This design was run with modified .lib files in place of the original ASAP7 PDK's. Gate delays, capacitances and power were changed (see the excerpt below), so these are not the results of the original ASAP7. The PDK's .lef, .gds and wire RC files are unchanged.

### src/rtl/spi_serializer.sv
// spi_serializer: parallel-in / serial-out SPI transmitter with a one-word holding buffer.
// Build option SPI_SERIALIZER_LSB_FIRST_EN: when defined, words are shifted out LSB first.
module spi_serializer #(
  parameter int WIDTH = 8
) (
  input  logic             clk,
  input  logic             rst,
  input  logic             enable,
  input  logic             i_valid,
  input  logic [WIDTH-1:0] i_data,
  output logic             o_ready,
  output logic             o_bit,
  output logic             o_busy,
  output logic             o_done
);

  localparam int CW = $clog2(WIDTH);

  localparam logic [0:0] ST_IDLE  = 1'b0;
  localparam logic [0:0] ST_SHIFT = 1'b1;

  localparam logic [CW-1:0] CNT_ZERO = CW'(0);
  localparam logic [CW-1:0] CNT_ONE  = CW'(1);
  localparam logic [CW-1:0] CNT_LAST = CW'(WIDTH - 1);

  function automatic logic [WIDTH-1:0] f_shift_next(input logic [WIDTH-1:0] v);
`ifdef SPI_SERIALIZER_LSB_FIRST_EN
    f_shift_next = {1'b0, v[WIDTH-1:1]};
`else
    f_shift_next = {v[WIDTH-2:0], 1'b0};
`endif
  endfunction

  function automatic logic f_line_bit(input logic [WIDTH-1:0] v);
`ifdef SPI_SERIALIZER_LSB_FIRST_EN
    f_line_bit = v[0];
`else
    f_line_bit = v[WIDTH-1];
`endif
  endfunction

  logic [0:0]       r_state;
  logic [WIDTH-1:0] r_shift;
  logic [WIDTH-1:0] r_buf;
  logic             r_buf_full;
  logic [CW-1:0]    r_cnt;
  logic             r_done;

  logic [0:0]       w_state_nxt;
  logic [WIDTH-1:0] w_shift_nxt;
  logic [CW-1:0]    w_cnt_nxt;
  logic             w_done_nxt;
  logic             w_take_buf;
  logic             w_accept;
  logic             w_buf_full_nxt;

  assign w_accept = i_valid & ~r_buf_full;

  // Sequencing: buffer-to-shifter transfer, per-strobe shifting and end-of-word handling.
  always_comb begin
    w_state_nxt = r_state;
    w_shift_nxt = r_shift;
    w_cnt_nxt   = r_cnt;
    w_done_nxt  = 1'b0;
    w_take_buf  = 1'b0;
    case (r_state)
      ST_IDLE: begin
        if (r_buf_full) begin
          w_take_buf  = 1'b1;
          w_shift_nxt = r_buf;
          w_cnt_nxt   = CNT_ZERO;
          w_state_nxt = ST_SHIFT;
        end else begin
          w_state_nxt = ST_IDLE;
        end
      end
      ST_SHIFT: begin
        if (enable) begin
          if (r_cnt == CNT_LAST) begin
            w_done_nxt = 1'b1;
            // A waiting word follows immediately so the line sees no idle bit.
            if (r_buf_full) begin
              w_take_buf  = 1'b1;
              w_shift_nxt = r_buf;
              w_cnt_nxt   = CNT_ZERO;
              w_state_nxt = ST_SHIFT;
            end else begin
              w_shift_nxt = f_shift_next(r_shift);
              w_cnt_nxt   = CNT_ZERO;
              w_state_nxt = ST_IDLE;
            end
          end else begin
            w_shift_nxt = f_shift_next(r_shift);
            w_cnt_nxt   = r_cnt + CNT_ONE;
          end
        end else begin
          w_state_nxt = ST_SHIFT;
        end
      end
      default: begin
        w_state_nxt = ST_IDLE;
        w_shift_nxt = {WIDTH{1'b0}};
        w_cnt_nxt   = CNT_ZERO;
      end
    endcase
  end

  // Holding-buffer occupancy: an accept and a transfer never fall on the same edge.
  always_comb begin
    if (w_accept) begin
      w_buf_full_nxt = 1'b1;
    end else if (w_take_buf) begin
      w_buf_full_nxt = 1'b0;
    end else begin
      w_buf_full_nxt = r_buf_full;
    end
  end

  // State, shifter, counter and done registers.
  always_ff @(posedge clk or negedge rst) begin
    if (!rst) begin
      r_state <= ST_IDLE;
      r_shift <= {WIDTH{1'b0}};
      r_cnt   <= CNT_ZERO;
      r_done  <= 1'b0;
    end else begin
      r_state <= w_state_nxt;
      r_shift <= w_shift_nxt;
      r_cnt   <= w_cnt_nxt;
      r_done  <= w_done_nxt;
    end
  end

  // Holding buffer capture on the accepting edge.
  always_ff @(posedge clk or negedge rst) begin
    if (!rst) begin
      r_buf      <= {WIDTH{1'b0}};
      r_buf_full <= 1'b0;
    end else begin
      r_buf_full <= w_buf_full_nxt;
      if (w_accept) begin
        r_buf <= i_data;
      end else begin
        r_buf <= r_buf;
      end
    end
  end

  assign o_ready = ~r_buf_full;
  assign o_busy  = (r_state == ST_SHIFT);
  assign o_bit   = (r_state == ST_SHIFT) ? f_line_bit(r_shift) : 1'b0;
  assign o_done  = r_done;

endmodule

### config.mk
export PLATFORM = asap7
export DESIGN_NAME = spi_serializer
export DESIGN_NICKNAME = d
export VERILOG_FILES = /design/src/rtl/spi_serializer.sv
export SDC_FILE = /design/constraint.sdc
export NUM_CORES = 1
export LEC_CHECK = 0
export BUFFER_PORTS_ARGS = -buffer_cell BUFx2_ASAP7_75t_R
export CAP_MARGIN = 20
export CORE_UTILIZATION = 60
export CORNER = TC
export CTS_CLUSTER_SIZE = 12
export DETAILED_ROUTE_END_ITERATION = 16
export HOLD_SLACK_MARGIN = 15.0
export PLACE_DENSITY_LB_ADDON = 0.05
export SLEW_MARGIN = 20
export SYNTH_ARGS = -nofsm -noshare
export SYNTH_HDL_FRONTEND = slang
export SYNTH_SLANG_ARGS = --single-unit
export TC_NLDM_LIB_FILES = /design/modified/asap7sc7p5t_AO_RVT_TT_nldm_211120.lib /design/modified/asap7sc7p5t_INVBUF_RVT_TT_nldm_220122.lib /design/modified/asap7sc7p5t_OA_RVT_TT_nldm_211120.lib /design/modified/asap7sc7p5t_SIMPLE_RVT_TT_nldm_211120.lib /design/modified/asap7sc7p5t_SEQ_RVT_TT_nldm_220123.lib
export TNS_END_PERCENT = 100
### constraint.sdc
# times in ps, capacitances in fF
create_clock -name clk -period 700 [get_ports clk]
set_clock_uncertainty 15 [all_clocks]
set_input_delay 105 -clock clk [delete_from_list [all_inputs] [get_ports clk]]
set_output_delay 105 -clock clk [all_outputs]
set_load 1 [all_outputs]
### asap7_excerpts/config.mk
# Excerpt of asap7/config.mk
# The design's config.mk overrides what is set with ?=.
export DONT_USE_CELLS          = *x1p*_ASAP7* *xp*_ASAP7*
export DONT_USE_CELLS          += SDF* ICG*
export MIN_ROUTING_LAYER       ?= M2
export MIN_CLK_ROUTING_LAYER   ?= M4
export MAX_ROUTING_LAYER       ?= M7
### asap7_excerpts/tech.lef
# Excerpt of asap7/lef/asap7_tech_1x_201209.lef
LAYER M1
  TYPE ROUTING ;
  DIRECTION VERTICAL ;
  PITCH 0.036 ;
  WIDTH 0.018 ;
END M1
LAYER M2
  TYPE ROUTING ;
  DIRECTION HORIZONTAL ;
  WIDTH 0.018 ;
  PITCH 0.045 0.036 ;
END M2
LAYER M3
  TYPE ROUTING ;
  DIRECTION VERTICAL ;
  PITCH 0.036 ;
  WIDTH 0.018 ;
END M3
LAYER M4
  TYPE ROUTING ;
  DIRECTION HORIZONTAL ;
  PITCH 0.048 ;
  WIDTH 0.024 ;
END M4
LAYER M5
  TYPE ROUTING ;
  DIRECTION VERTICAL ;
  PITCH 0.048 ;
  WIDTH 0.024 ;
END M5
LAYER M6
  TYPE ROUTING ;
  DIRECTION HORIZONTAL ;
  PITCH 0.064 ;
  WIDTH 0.032 ;
END M6
LAYER M7
  TYPE ROUTING ;
  DIRECTION VERTICAL ;
  PITCH 0.064 ;
  WIDTH 0.032 ;
  TYPE ROUTING ;
  DIRECTION VERTICAL ;
END M7
# Excerpt of asap7/lef/asap7sc7p5t_28_R_1x_220121a.lef
SITE asap7sc7p5t
  CLASS CORE ;
  SIZE 0.054 BY 0.270 ;
END asap7sc7p5t
### asap7_excerpts/setRC.tcl
# Excerpt of asap7/setRC.tcl
# kohm/um and fF/um, for estimates until the routed wires are extracted.
set_layer_rc -layer M2 -resistance 4.62311E-02 -capacitance 1.84542E-01
set_layer_rc -layer M3 -resistance 3.63251E-02 -capacitance 1.53955E-01
set_layer_rc -layer M4 -resistance 2.03083E-02 -capacitance 1.89434E-01
set_layer_rc -layer M5 -resistance 1.93005E-02 -capacitance 1.71593E-01
set_layer_rc -layer M6 -resistance 1.18619E-02 -capacitance 1.76146E-01
set_layer_rc -layer M7 -resistance 1.25311E-02 -capacitance 1.47030E-01
set_wire_rc -signal -resistance 3.23151E-02 -capacitance 1.73323E-01
set_wire_rc -clock -resistance 5.13971E-02 -capacitance 1.44549E-01
### asap7_excerpts/modified/cells.lib
/* Modified .lib (not the original ASAP7 values) */
/* An excerpt, not the whole library; the values are the modified ones that the flow read. Cells:
   for some kinds of gate, the type with the most total area after synthesis (run 1). Some cells of
   the worst setup path after synthesis (run 1) are included. Delay tables are given for some arcs
   of that path, cut to the rows and columns near its slews and loads. Of an arc's conditions, only
   those that set its delay on the path are kept. The other tables are samples, cut to their first
   index points. Units and nominal conditions, the same in each file, are given once. Other cells,
   attributes and tables are omitted. */
/* /design/modified/asap7sc7p5t_AO_RVT_TT_nldm_211120.lib (modified) */
library (asap7sc7p5t_AO_RVT_TT_nldm_211120) {
  delay_model : table_lookup;
  capacitive_load_unit (1,ff);
  leakage_power_unit : "1pW";
  time_unit : "1ps";
  voltage_unit : "1V";
  nom_voltage : 0.7;
  lu_table_template (delay_template_7x7_x1) {
    variable_1 : input_net_transition;
    variable_2 : total_output_net_capacitance;
  }
  cell (AO32x1_ASAP7_75t_R) {
    area : 0.11664;
    leakage_power () {
      value : 93.9689;
    }
    pin (Y) {
      direction : output;
      function : "(A1 * A2 * A3) + (B1 * B2)";
      timing () {
        related_pin : "A3";
        timing_sense : positive_unate;
        timing_type : combinational;
        when : "(A1 * A2 * B1 * !B2)";
        cell_fall (delay_template_7x7_x1) {
          index_1 ("40, 80, 160");
          index_2 ("0.72, 1.44, 2.88");
          values ( \
            "61.3586, 66.7738, 75.799", \
            "74.4802, 80.1742, 89.4743", \
            "93.8174, 99.9382, 109.659" \
          );
        }
      }
    }
    pin (A1) {
      direction : input;
      capacitance : 0.492351;
    }
    pin (A2) {
      direction : input;
      capacitance : 0.408535;
    }
    pin (A3) {
      direction : input;
      capacitance : 0.45602;
    }
    pin (B1) {
      direction : input;
      capacitance : 0.43419;
    }
    pin (B2) {
      direction : input;
      capacitance : 0.39311;
    }
  }
}
/* /design/modified/asap7sc7p5t_INVBUF_RVT_TT_nldm_220122.lib (modified) */
library (asap7sc7p5t_INVBUF_RVT_TT_nldm_211120) {
  lu_table_template (delay_template_7x7_x1) {
    variable_1 : input_net_transition;
    variable_2 : total_output_net_capacitance;
  }
  cell (BUFx2_ASAP7_75t_R) {
    area : 0.0729;
    leakage_power () {
      value : 65.4845;
    }
    pin (Y) {
      direction : output;
      function : "A";
      timing () {
        related_pin : "A";
        timing_sense : positive_unate;
        timing_type : combinational;
        cell_rise (delay_template_7x7_x1) {
          index_1 ("5, 10, 20");
          index_2 ("1.44, 2.88, 5.76");
          values ( \
            "14.5682, 17.4205, 22.5603", \
            "16.0975, 18.8898, 24.1238", \
            "18.8765, 21.6878, 26.8048" \
          );
        }
      }
    }
    pin (A) {
      direction : input;
      capacitance : 0.646478;
    }
  }
  cell (INVx1_ASAP7_75t_R) {
    area : 0.04374;
    leakage_power () {
      value : 33.7648;
    }
    pin (Y) {
      direction : output;
      function : "!A";
      timing () {
        related_pin : "A";
        timing_sense : negative_unate;
        timing_type : combinational;
        cell_rise (delay_template_7x7_x1) {
          index_1 ("5, 10, 20");
          index_2 ("0.72, 1.44, 2.88");
          values ( \
            "6.35458, 9.05395, 14.3295", \
            "8.00341, 10.6866, 15.9279", \
            "10.6657, 14.0471, 19.4714" \
          );
        }
      }
    }
    pin (A) {
      direction : input;
      capacitance : 0.570334;
    }
  }
}
/* /design/modified/asap7sc7p5t_OA_RVT_TT_nldm_211120.lib (modified) */
library (asap7sc7p5t_OA_RVT_TT_nldm_211120) {
  lu_table_template (delay_template_7x7_x1) {
    variable_1 : input_net_transition;
    variable_2 : total_output_net_capacitance;
  }
  power_lut_template (power_template_7x7_x1) {
    variable_1 : input_transition_time;
    variable_2 : total_output_net_capacitance;
  }
  cell (OAI22x1_ASAP7_75t_R) {
    area : 0.1458;
    leakage_power () {
      value : 149.552;
    }
    pin (Y) {
      direction : output;
      function : "(!A1 * !A2) + (!B1 * !B2)";
      timing () {
        related_pin : "B2";
        timing_sense : negative_unate;
        timing_type : combinational;
        when : "(A1 * A2 * !B1)";
        cell_rise (delay_template_7x7_x1) {
          index_1 ("20, 40, 80");
          index_2 ("0.72, 1.44");
          values ( \
            "22.3215, 26.1554", \
            "29.0517, 33.9694", \
            "38.3526, 44.7792" \
          );
        }
      }
      internal_power () {
        related_pin : "B2";
        when : "(!A1 * A2 * !B1)";
        rise_power (power_template_7x7_x1) {
          index_1 ("5, 10");
          index_2 ("0.72, 1.44");
          values ( \
            "0.398195, 0.399065", \
            "0.391892, 0.392044" \
          );
        }
      }
    }
    pin (A1) {
      direction : input;
      capacitance : 1.28432;
    }
    pin (A2) {
      direction : input;
      capacitance : 1.44984;
    }
    pin (B1) {
      direction : input;
      capacitance : 1.1745;
    }
    pin (B2) {
      direction : input;
      capacitance : 1.34615;
    }
  }
}
/* /design/modified/asap7sc7p5t_SIMPLE_RVT_TT_nldm_211120.lib (modified) */
library (asap7sc7p5t_SIMPLE_RVT_TT_nldm_211120) {
  lu_table_template (delay_template_7x7_x1) {
    variable_1 : input_net_transition;
    variable_2 : total_output_net_capacitance;
  }
  power_lut_template (power_template_7x7_x1) {
    variable_1 : input_transition_time;
    variable_2 : total_output_net_capacitance;
  }
  cell (AND2x2_ASAP7_75t_R) {
    area : 0.08748;
    leakage_power () {
      value : 65.9058;
    }
    pin (Y) {
      direction : output;
      function : "(A * B)";
      timing () {
        related_pin : "A";
        timing_sense : positive_unate;
        timing_type : combinational;
        cell_rise (delay_template_7x7_x1) {
          index_1 ("5, 10, 20");
          index_2 ("1.44, 2.88");
          values ( \
            "24.1346, 28.585", \
            "25.639, 30.076", \
            "28.5062, 32.9356" \
          );
        }
      }
    }
    pin (A) {
      direction : input;
      capacitance : 0.526825;
    }
    pin (B) {
      direction : input;
      capacitance : 0.573691;
    }
  }
  cell (NAND2x1_ASAP7_75t_R) {
    area : 0.08748;
    leakage_power () {
      value : 82.112;
    }
    pin (Y) {
      direction : output;
      function : "(!A) + (!B)";
      timing () {
        related_pin : "A";
        timing_sense : negative_unate;
        timing_type : combinational;
        cell_rise (delay_template_7x7_x1) {
          index_1 ("5, 10, 20");
          index_2 ("0.72, 1.44");
          values ( \
            "8.82053, 11.3401", \
            "10.2786, 12.8809", \
            "13.3881, 15.9413" \
          );
        }
      }
      internal_power () {
        related_pin : "B";
        rise_power (power_template_7x7_x1) {
          index_1 ("5, 10, 20");
          index_2 ("0.72, 1.44, 2.88");
          values ( \
            "0.193895, 0.201608, 0.207855", \
            "0.186267, 0.19231, 0.1993", \
            "0.178721, 0.183319, 0.190284" \
          );
        }
      }
    }
    pin (A) {
      direction : input;
      capacitance : 1.0595;
    }
    pin (B) {
      direction : input;
      capacitance : 1.05965;
    }
  }
  cell (NOR2x1_ASAP7_75t_R) {
    area : 0.08748;
    leakage_power () {
      value : 61.5471;
    }
    pin (Y) {
      direction : output;
      function : "(!A * !B)";
      timing () {
        related_pin : "A";
        timing_sense : negative_unate;
        timing_type : combinational;
        cell_rise (delay_template_7x7_x1) {
          index_1 ("5, 10, 20");
          index_2 ("0.72, 1.44");
          values ( \
            "9.68598, 12.614", \
            "11.2552, 14.2064", \
            "13.7466, 17.0305" \
          );
        }
      }
    }
    pin (A) {
      direction : input;
      capacitance : 1.0314;
    }
    pin (B) {
      direction : input;
      capacitance : 1.0477;
    }
  }
  cell (OR3x1_ASAP7_75t_R) {
    area : 0.08748;
    leakage_power () {
      value : 72.1141;
    }
    pin (Y) {
      direction : output;
      function : "(A) + (B) + (C)";
    }
    pin (A) {
      direction : input;
      capacitance : 0.644745;
    }
    pin (B) {
      direction : input;
      capacitance : 0.602838;
    }
    pin (C) {
      direction : input;
      capacitance : 0.603149;
    }
  }
  cell (OR4x2_ASAP7_75t_R) {
    area : 0.11664;
    pin (Y) {
      direction : output;
      function : "(A) + (B) + (C) + (D)";
      timing () {
        related_pin : "A";
        timing_sense : positive_unate;
        timing_type : combinational;
        cell_fall (delay_template_7x7_x1) {
          index_1 ("40, 80");
          index_2 ("1.44, 2.88, 5.76");
          values ( \
            "76.8256, 84.1629, 95.6746", \
            "93.5844, 101.015, 112.552" \
          );
        }
      }
    }
    pin (A) {
      direction : input;
      capacitance : 0.647735;
    }
    pin (B) {
      direction : input;
      capacitance : 0.601219;
    }
    pin (C) {
      direction : input;
      capacitance : 0.597673;
    }
    pin (D) {
      direction : input;
      capacitance : 0.616654;
    }
  }
  cell (TIEHIx1_ASAP7_75t_R) {
    area : 0.04374;
    leakage_power () {
      value : 0.543636;
    }
    pin (H) {
      direction : output;
      function : "1";
    }
  }
  cell (XNOR2x2_ASAP7_75t_R) {
    area : 0.16038;
    leakage_power () {
      value : 179.768;
    }
    pin (Y) {
      direction : output;
      function : "(A * B) + (!A * !B)";
      timing () {
        related_pin : "A";
        timing_sense : positive_unate;
        timing_type : combinational;
        when : "B";
        cell_rise (delay_template_7x7_x1) {
          index_1 ("5, 10");
          index_2 ("1.44, 2.88");
          values ( \
            "26.5895, 31.0768", \
            "27.9914, 32.4782" \
          );
        }
      }
    }
    pin (A) {
      direction : input;
      capacitance : 1.11855;
    }
    pin (B) {
      direction : input;
      capacitance : 1.0814;
    }
  }
}
/* /design/modified/asap7sc7p5t_SEQ_RVT_TT_nldm_220123.lib (modified) */
library (asap7sc7p5t_SEQ_RVT_TT_nldm_220123) {
  lu_table_template (delay_template_7x7) {
    variable_1 : input_net_transition;
    variable_2 : total_output_net_capacitance;
  }
  power_lut_template (passive_power_template_7x1) {
    variable_1 : input_transition_time;
  }
  cell (DFFASRHQNx1_ASAP7_75t_R) {
    area : 0.37908;
    leakage_power () {
      value : 190.446;
    }
    pin (QN) {
      direction : output;
      function : "IQN";
      timing () {
        related_pin : "CLK";
        timing_sense : non_unate;
        timing_type : rising_edge;
        cell_fall (delay_template_7x7) {
          index_1 ("5, 10");
          index_2 ("5.76, 11.52");
          values ( \
            "69.355, 87.9436", \
            "70.8421, 89.4348" \
          );
        }
      }
    }
    pin (CLK) {
      direction : input;
      capacitance : 0.638801;
      internal_power () {
        when : "(!D * !RESETN * !SETN * !QN)";
        rise_power (passive_power_template_7x1) {
          index_1 ("5, 10");
          values ( \
            "0.18424, 0.182235" \
          );
        }
      }
    }
    pin (D) {
      direction : input;
      capacitance : 0.775117;
    }
    pin (RESETN) {
      direction : input;
      capacitance : 1.02091;
    }
    pin (SETN) {
      direction : input;
      capacitance : 1.48964;
    }
    ff (IQN,IQNN) {
      clear : "!SETN";
      clocked_on : "CLK";
      next_state : "!D";
      preset : "!RESETN";
    }
  }
}
The following results are with the modified .lib, not the original.
# Use of the excerpt's cells after synthesis (run 1)
# synth_cell_usage
cell	n	area_um2
DFFASRHQNx1	22	8.340
OAI22x1	8	1.166
NAND2x1	13	1.137
AO32x1	8	0.933
AND2x2	9	0.787
XNOR2x2	2	0.321
INVx1	6	0.262
BUFx2	3	0.219
OR3x1	2	0.175
OR4x2	1	0.117
NOR2x1	1	0.087
TIEHIx1	1	0.044
types not in the excerpt (8)	17	1.764
total	93	15.353

# Worst setup path after synthesis (run 1), arc by arc
# OpenSTA, ideal clock, no wires.
# synth_path_start
kind	reg-to-reg
launch_clk_at_ps	0.0
# synth_path_arcs
cell	arc	edge_in_out	input_slew_ps	fanout	output_load_fF	arc_delay_ps	t_out_ps
DFFASRHQNx1	CLK to QN	rise to fall	0.0	7	5.91	68.4	68.4
OR4x2	A to Y	fall to fall	49.3	9	4.80	95.8	164.1
AO32x1	A3 to Y	fall to fall	46.1	1	1.33	68.0	232.1
OAI22x1	B2 to Y	fall to rise	25.4	1	0.78	24.5	256.5
# synth_path_end
t_arrival_ps	256.5
required_ps	664.1
path_slack_ps	407.5

The following results are with the modified .lib, not the original.
==> reports/metrics.cfg, run 1 <==
[run]
drv_cap=0

[logic_synthesis]
yosysWarnings=1
yosysSeqAreaShare_pct=54.32
ys_types=20
syn_avg_cell_area_um2=0.1651
syn_area_um2=15.35
synth_seq_cells=22
syn_inst=93

[cts]
postCtsResizedCells=0
holdBufCountCts=0
clkTransAtPathRegs_ps=40
clock_latency_ps=45
cts_buffer_depth=2
ctsRootBufferMaster=BUFx2
htree_levels=1
cts.sinks=22
cts_buffers=3
cts_tree=done
postCtsSetupRepairBufs=0

[route]
route.detailed.drc=0
drt_wl_total_um=234
wire_per_inst_um=1.410
num_vias=999
ant_nets=0
dr.pass1.iters=2
via_per_inst=6.018
drtIter0Drc=66

[placement]
dp_hpwl_um=175.4
gp_congestion=0.4971
place_area_um2=18.20
portBuffers=15

[finish]
seqCellArea_um2=8.340
drive_above_1_share_pct=32.31
stdcell_area_um2=18.53
antenna_cells=0
fillers=128
syn_to_final_growth_pct=20.70
multi_input_area_um2=6.430
final_nets=143

[pwr]
p_clk_share_pct=15.7
p_leak_nw=7.582
power_density_nw_per_um2=7585
power_frac_seq_pct=39.5
intPower_w=0.00008002
swShare_pct=43.06
p_sw_w=0.00006053
combPwrFrac_pct=44.8
vdd_ir_drop_max_v=0.002814

[critical_path]
cp-start-kind=flip-flop
cp.required_ps=711
end_kind=flip-flop
cp_max_fo=9
cp.arrival_ps=324
worstSetupPathType=reg2reg

[grt]
overflow=0
grt_pass1_vias=903
groute.usage.overall_pct=6.542
grt_max_degree=23
grt_pass1_wl_um=416

[timing]
slew_headroom_pct=55.45
fmax_ghz=3.203
drv_slew=0
setup_viol=0
tightest_slew_ps=142.5
fin_crit_ps=312.2
rsz0062_at_grt=no
period_share_pct=44.60
final-hold-violation-count=0
tns_ps=0

[floorplanning]
die_h_um=7.058
die_w_um=7.058
start_util_pct=62.90
io_pins=16
die_area_um2=49.82
rows=18
core_area_um2=24.41

[status]
outcome=completed

[min_path]
min_path_type=reg2reg

## worst max-delay path, stage by stage (launching register included)
cell         delay (ps)
DFFASRHQNx1          79
OR4x2               101
AO32x1               71
OAI22x1              26
## registers in the layout, indices dropped and copies added, names as in the netlist
signal and count:
r_buf 8, o_done 1, o_busy 1, r_cnt 3, r_shift 8, r_buf_full 1
## worst paths after layout
path / slack, ps / startpoint / cells past startpoint / to
worst max-delay path: 388 / r_buf_full$_DFFE_PN0P_ / 3 / r_shift[4]$_DFFE_PN0P_
worst min-delay path: 40 / r_shift[2]$_DFFE_PN0P_ / 1 / r_shift[2]$_DFFE_PN0P_
worst max register to register: 388 / r_buf_full$_DFFE_PN0P_ / 3 / r_shift[4]$_DFFE_PN0P_
worst min register to register: 40 / r_shift[2]$_DFFE_PN0P_ / 1 / r_shift[2]$_DFFE_PN0P_
max in group asynchronous: 588 / rst / 1 / r_shift[4]$_DFFE_PN0P_
min in group asynchronous: 57 / rst / 1 / r_shift[6]$_DFFE_PN0P_
## stage by stage
step	utilization (%)	worst slack, ps	power (W)	hold WS (ps)	instances
2_1_floorplan	-	407.5	0.0001095	38.36	114
3_3_place_gp	74.55	401.4	0.0001180	40.44	162
3_5_place_dp	74.55	398.6	0.0001194	41.73	162
4_1_cts	75.93	389.4	0.0001410	39.73	166
5_1_grt	75.93	379.2	0.0001465	40.44	166
6_report	75.93	387.8	0.0001406	39.63	166
## cell families after synthesis
| family | synth area share (%) |
|---|---|
| simple gates | 17.19 |
| compound gates | 22.60 |
| other cells | 0.2849 |
| flops | 54.32 |
| buf+inv | 3.514 |
| xor+xnor | 2.089 |
## cell type report
| type | instances | share of cell area (%) |
|---|---|---|
| clock buffers | 4 | 1.810 |
| inverters | 7 | 1.731 |
| multi-input cells | 60 | 34.70 |
| flip-flops and latches | 22 | 45.00 |
| well taps | 36 | 5.665 |
| tie cells | 22 | 5.193 |
| repair buffers | 15 | 5.901 |
## cell usage after synthesis (all sizes together)
master	instances	area, um^2
OAI21	1	0.1166
XNOR2	2	0.3208
OR3	2	0.1750
AO21	2	0.1750
DFFASRHQN	22	8.340
AO32	8	0.9331
BUF	3	0.2187
OR4	1	0.1166
AO22	2	0.2624
OA21	8	0.8165
NOR2	1	0.08748
OAI22	8	1.166
TIEHI	1	0.04374
OR2	1	0.08748
AND2	9	0.7873
AND4	1	0.1021
NAND2	14	1.283
INV	7	0.3208
## layout by cell type (no fill, tap or decap), drive strengths merged, types with 7 or more instances in the layout
cell | Yosys | layout
INV | 7 | 7
BUF | 3 | 19
TIEHI | 1 | 22
NAND2 | 14 | 14
AND2 | 9 | 9
OA21 | 8 | 8
DFFASRHQN | 22 | 22
OAI22 | 8 | 8
AO32 | 8 | 8
## metal layers
metal | global-route usage (%) | vias to the layer above | wire [um]
M1 | - | 380 | -
M2 | 15.90 | 556 | 88
M3 | 11.61 | 55 | 111
M4 | 2.254 | 8 | 26
M5 | 2.816 | 0 | 7
M6 | 0 | 0 | 0
M7 | 0 | - | 0
## power groups by stage
stage          Combinational [W]  Sequential [W]   Clock, W
5_1_grt                0.0000661       0.0000567  0.0000236
3_5_place_dp           0.0000629       0.0000565          0
2_1_floorplan          0.0000552       0.0000543          0
3_3_place_gp           0.0000618       0.0000563          0
4_1_cts                0.0000631       0.0000556  0.0000223
6_report               0.0000630       0.0000556  0.0000220
Power figures use the tool's default switching activity.
==> inputs of run 2 (changes only) <==
--- a/config.mk
+++ b/config.mk
@@ -7,7 +7,7 @@
 export LEC_CHECK = 0
 export BUFFER_PORTS_ARGS = -buffer_cell BUFx2_ASAP7_75t_R
 export CAP_MARGIN = 20
-export CORE_UTILIZATION = 60
+export CORE_UTILIZATION = 56
 export CORNER = TC
 export CTS_CLUSTER_SIZE = 12
 export DETAILED_ROUTE_END_ITERATION = 16
==> constraint.sdc (replaced) <==
# times in ps, capacitances in fF
create_clock -name clk -period 295 [get_ports clk]
set_clock_uncertainty 15 [all_clocks]
set_input_delay 44.25 -clock clk [delete_from_list [all_inputs] [get_ports clk]]
set_output_delay 44.25 -clock clk [all_outputs]
set_load 1 [all_outputs]
The following results are with the modified .lib, not the original.
==> run 2 against run 1 <==
  * Maximum frequency rose by 8.6%
  * Non-clock buffer count rose by 14
  * Routed wire length is 8.1% higher
  * Combinational power rose to 2.7 times the previous value
  * Power rose by 140%
  * Final area rose by 5.5%
  * Critical endpoint unchanged
==> reports/metrics.cfg, run 2 (synthesis results as in run 1) <==
[status]
outcome=completed

[route]
drtIter0Drc=10  ; -85%
route.detailed.drc=0  ; unchanged
wire_per_inst_um=1.398  ; -0.84%
ant_nets=0  ; unchanged
via_per_inst=5.845  ; -2.9%
dr.pass1.iters=2  ; unchanged
num_vias=1058  ; +5.9%
drt_wl_total_um=253  ; +8.1%

[timing]
setup_viol=0  ; unchanged
final-hold-violation-count=0  ; unchanged
drv_slew=0  ; unchanged
slew_headroom_pct=57.25  ; +1.8 points
rsz0062_at_grt=no
tns_ps=0  ; unchanged
tightest_slew_ps=136.8  ; -5.743 ps
fin_crit_ps=287.6  ; -24.67 ps
fmax_ghz=3.478  ; +8.6%
period_share_pct=97.48  ; +53 points

[floorplanning]
die_area_um2=52.35  ; +5.1%
die_w_um=7.235  ; +2.5%
rows=19  ; +1
start_util_pct=57.73  ; -5.2 points
core_area_um2=26.59  ; +9.0%
die_h_um=7.235  ; +2.5%
io_pins=16  ; unchanged

[finish]
largestRegisters=r_buf: 8 flops, r_shift: 8 flops, r_cnt: 3 flops
layout_common_cells=BUFx2, DFFASRHQNx1, TIEHIx1, NAND2x1, AND2x2
drive_above_1_share_pct=38.46  ; +6.2 points
mostFrequentLayoutCell=BUFx2
antenna_cells=0  ; unchanged
postLayoutCoreUtil_pct=73.52  ; -2.4 points
syn_to_final_growth_pct=27.35
final_nets=157  ; +9.8%

[placement]
dp_hpwl_um=184.5  ; +5.2%
gp_congestion=0.4964  ; -0.14%
portBuffers=15  ; unchanged

[cts]
clkTransAtPathRegs_ps=39  ; about the same
cts.sinks=22  ; unchanged
cts_buffer_depth=2  ; unchanged
cts_tree=done
clock_latency_ps=44  ; about the same
htree_levels=1  ; unchanged
ctsRootBufferMaster=BUFx2
postCtsResizedCells=0  ; unchanged
cts_buffers=3  ; unchanged

[pwr]
power_density_nw_per_um2=17220  ; +130%
p_clk_share_pct=13.1  ; -2.6 points
p_leak_nw=8.133  ; +7.3%
intPower_w=0.0001920  ; +140%
vdd_ir_drop_max_v=0.007738  ; +170%
combPwrFrac_pct=49.6  ; +4.8 points
p_sw_w=0.0001447  ; +140%
swShare_pct=42.98  ; -0.089 points
power_frac_seq_pct=37.3  ; -2.2 points

[grt]
grt_pass1_wl_um=443  ; +6.5%
overflow=0  ; unchanged
groute.usage.overall_pct=6.727  ; +0.18 points
grt_pass1_vias=1031  ; +14%
grt_max_degree=23  ; unchanged

[min_path]
min_path_type=in2reg

[run]
drv_cap=0  ; unchanged

[critical_path]
cp.required_ps=306  ; -406 ps
crit_path_cell_trace=OR4x2 > AO32x1 > OAI22x1
cp.arrival_ps=298  ; -26 ps
slowest_stage=OR4x2
worstSetupPathType=reg2reg
end_kind=flip-flop
cpPeakStageDelay_ps=95  ; -6 ps
cp-start-kind=flip-flop
cp_max_fo=9  ; unchanged

-- run 2: final cells by class --
type | instances | area (um^2)
Multi-Input combinational cell | 60 | 6.430
Tie cell | 22 | 0.9623
Inverter | 7 | 0.3208
Tap cell | 38 | 1.108
Timing Repair Buffer | 29 | 2.172
Sequential cell | 22 | 8.340
Clock buffer | 3 | 0.2187
Fill cell | 140 | 7.042
-- run 2: power by group through the flow --
stage	Sequential, W	Clock, W	Combinational, W
6_report	0.000125	0.0000442	0.000167
5_1_grt	0.000128	0.0000467	0.000175
4_1_cts	0.000126	0.0000442	0.000167
3_5_place_dp	0.000128	0	0.000164
3_3_place_gp	0.000128	0	0.000161
2_1_floorplan	0.000129	0	0.000131
-- run 2: worst paths after layout --
| check | start | end | slack [ps] | cells after the start |
|---|---|---|---|---|
| setup / recovery | r_cnt[0]$_DFFE_PN0P_ | r_shift[4]$_DFFE_PN0P_ | 7 | 3 |
| max in group asynchronous | rst | r_buf[2]$_DFFE_PN0P_ | 215 | 3 |
| setup reg to reg | r_cnt[0]$_DFFE_PN0P_ | r_shift[4]$_DFFE_PN0P_ | 7 | 3 |
| hold reg to reg | r_shift[3]$_DFFE_PN0P_ | r_shift[3]$_DFFE_PN0P_ | 39 | 1 |
| hold / removal | i_data[7] | r_buf[7]$_DFFE_PN0P_ | 24 | 3 |
| min in group asynchronous | rst | r_shift[6]$_DFFE_PN0P_ | 24 | 3 |
-- run 2: metal layers --
metal | wire [um] | part of all wire [%] | track usage (%) | up-vias
M1 | - | - | - | 407
M2 | 98 | 39 | 14.36 | 583
M3 | 123 | 49 | 13.35 | 55
M4 | 20 | 7.9 | 2.356 | 13
M5 | 11 | 4.3 | 3.156 | 0
M6 | 0 | 0 | 0 | 0
M7 | 0 | 0 | 0 | -
-- run 2: through the flow --
step	instances	hold slack [ps]	power (W)	cell area [um^2]	setup slack, ps
floorplan	114	11.05	0.0002598	16.27	2.515
global placement	168	40.26	0.0002888	18.60	17.21
detailed placement	168	40.89	0.0002920	18.60	15.41
CTS	181	23.91	0.0003371	19.55	8.107
global route	181	22.24	0.0003496	19.55	2.078
finish	181	23.61	0.0003367	19.55	7.441
-- run 2: timing repair --
action                     CTS  global route
setup endpoints to repair    0             1
hold buffers                10             0
setup buffers                0             0
hold endpoints to repair    30             0
-- run 2: critical path, delay by kind of cell (launching register included) --
kind	cells	cell delay, ps
flops	1	61
simple gates	1	95
compound gates	2	97
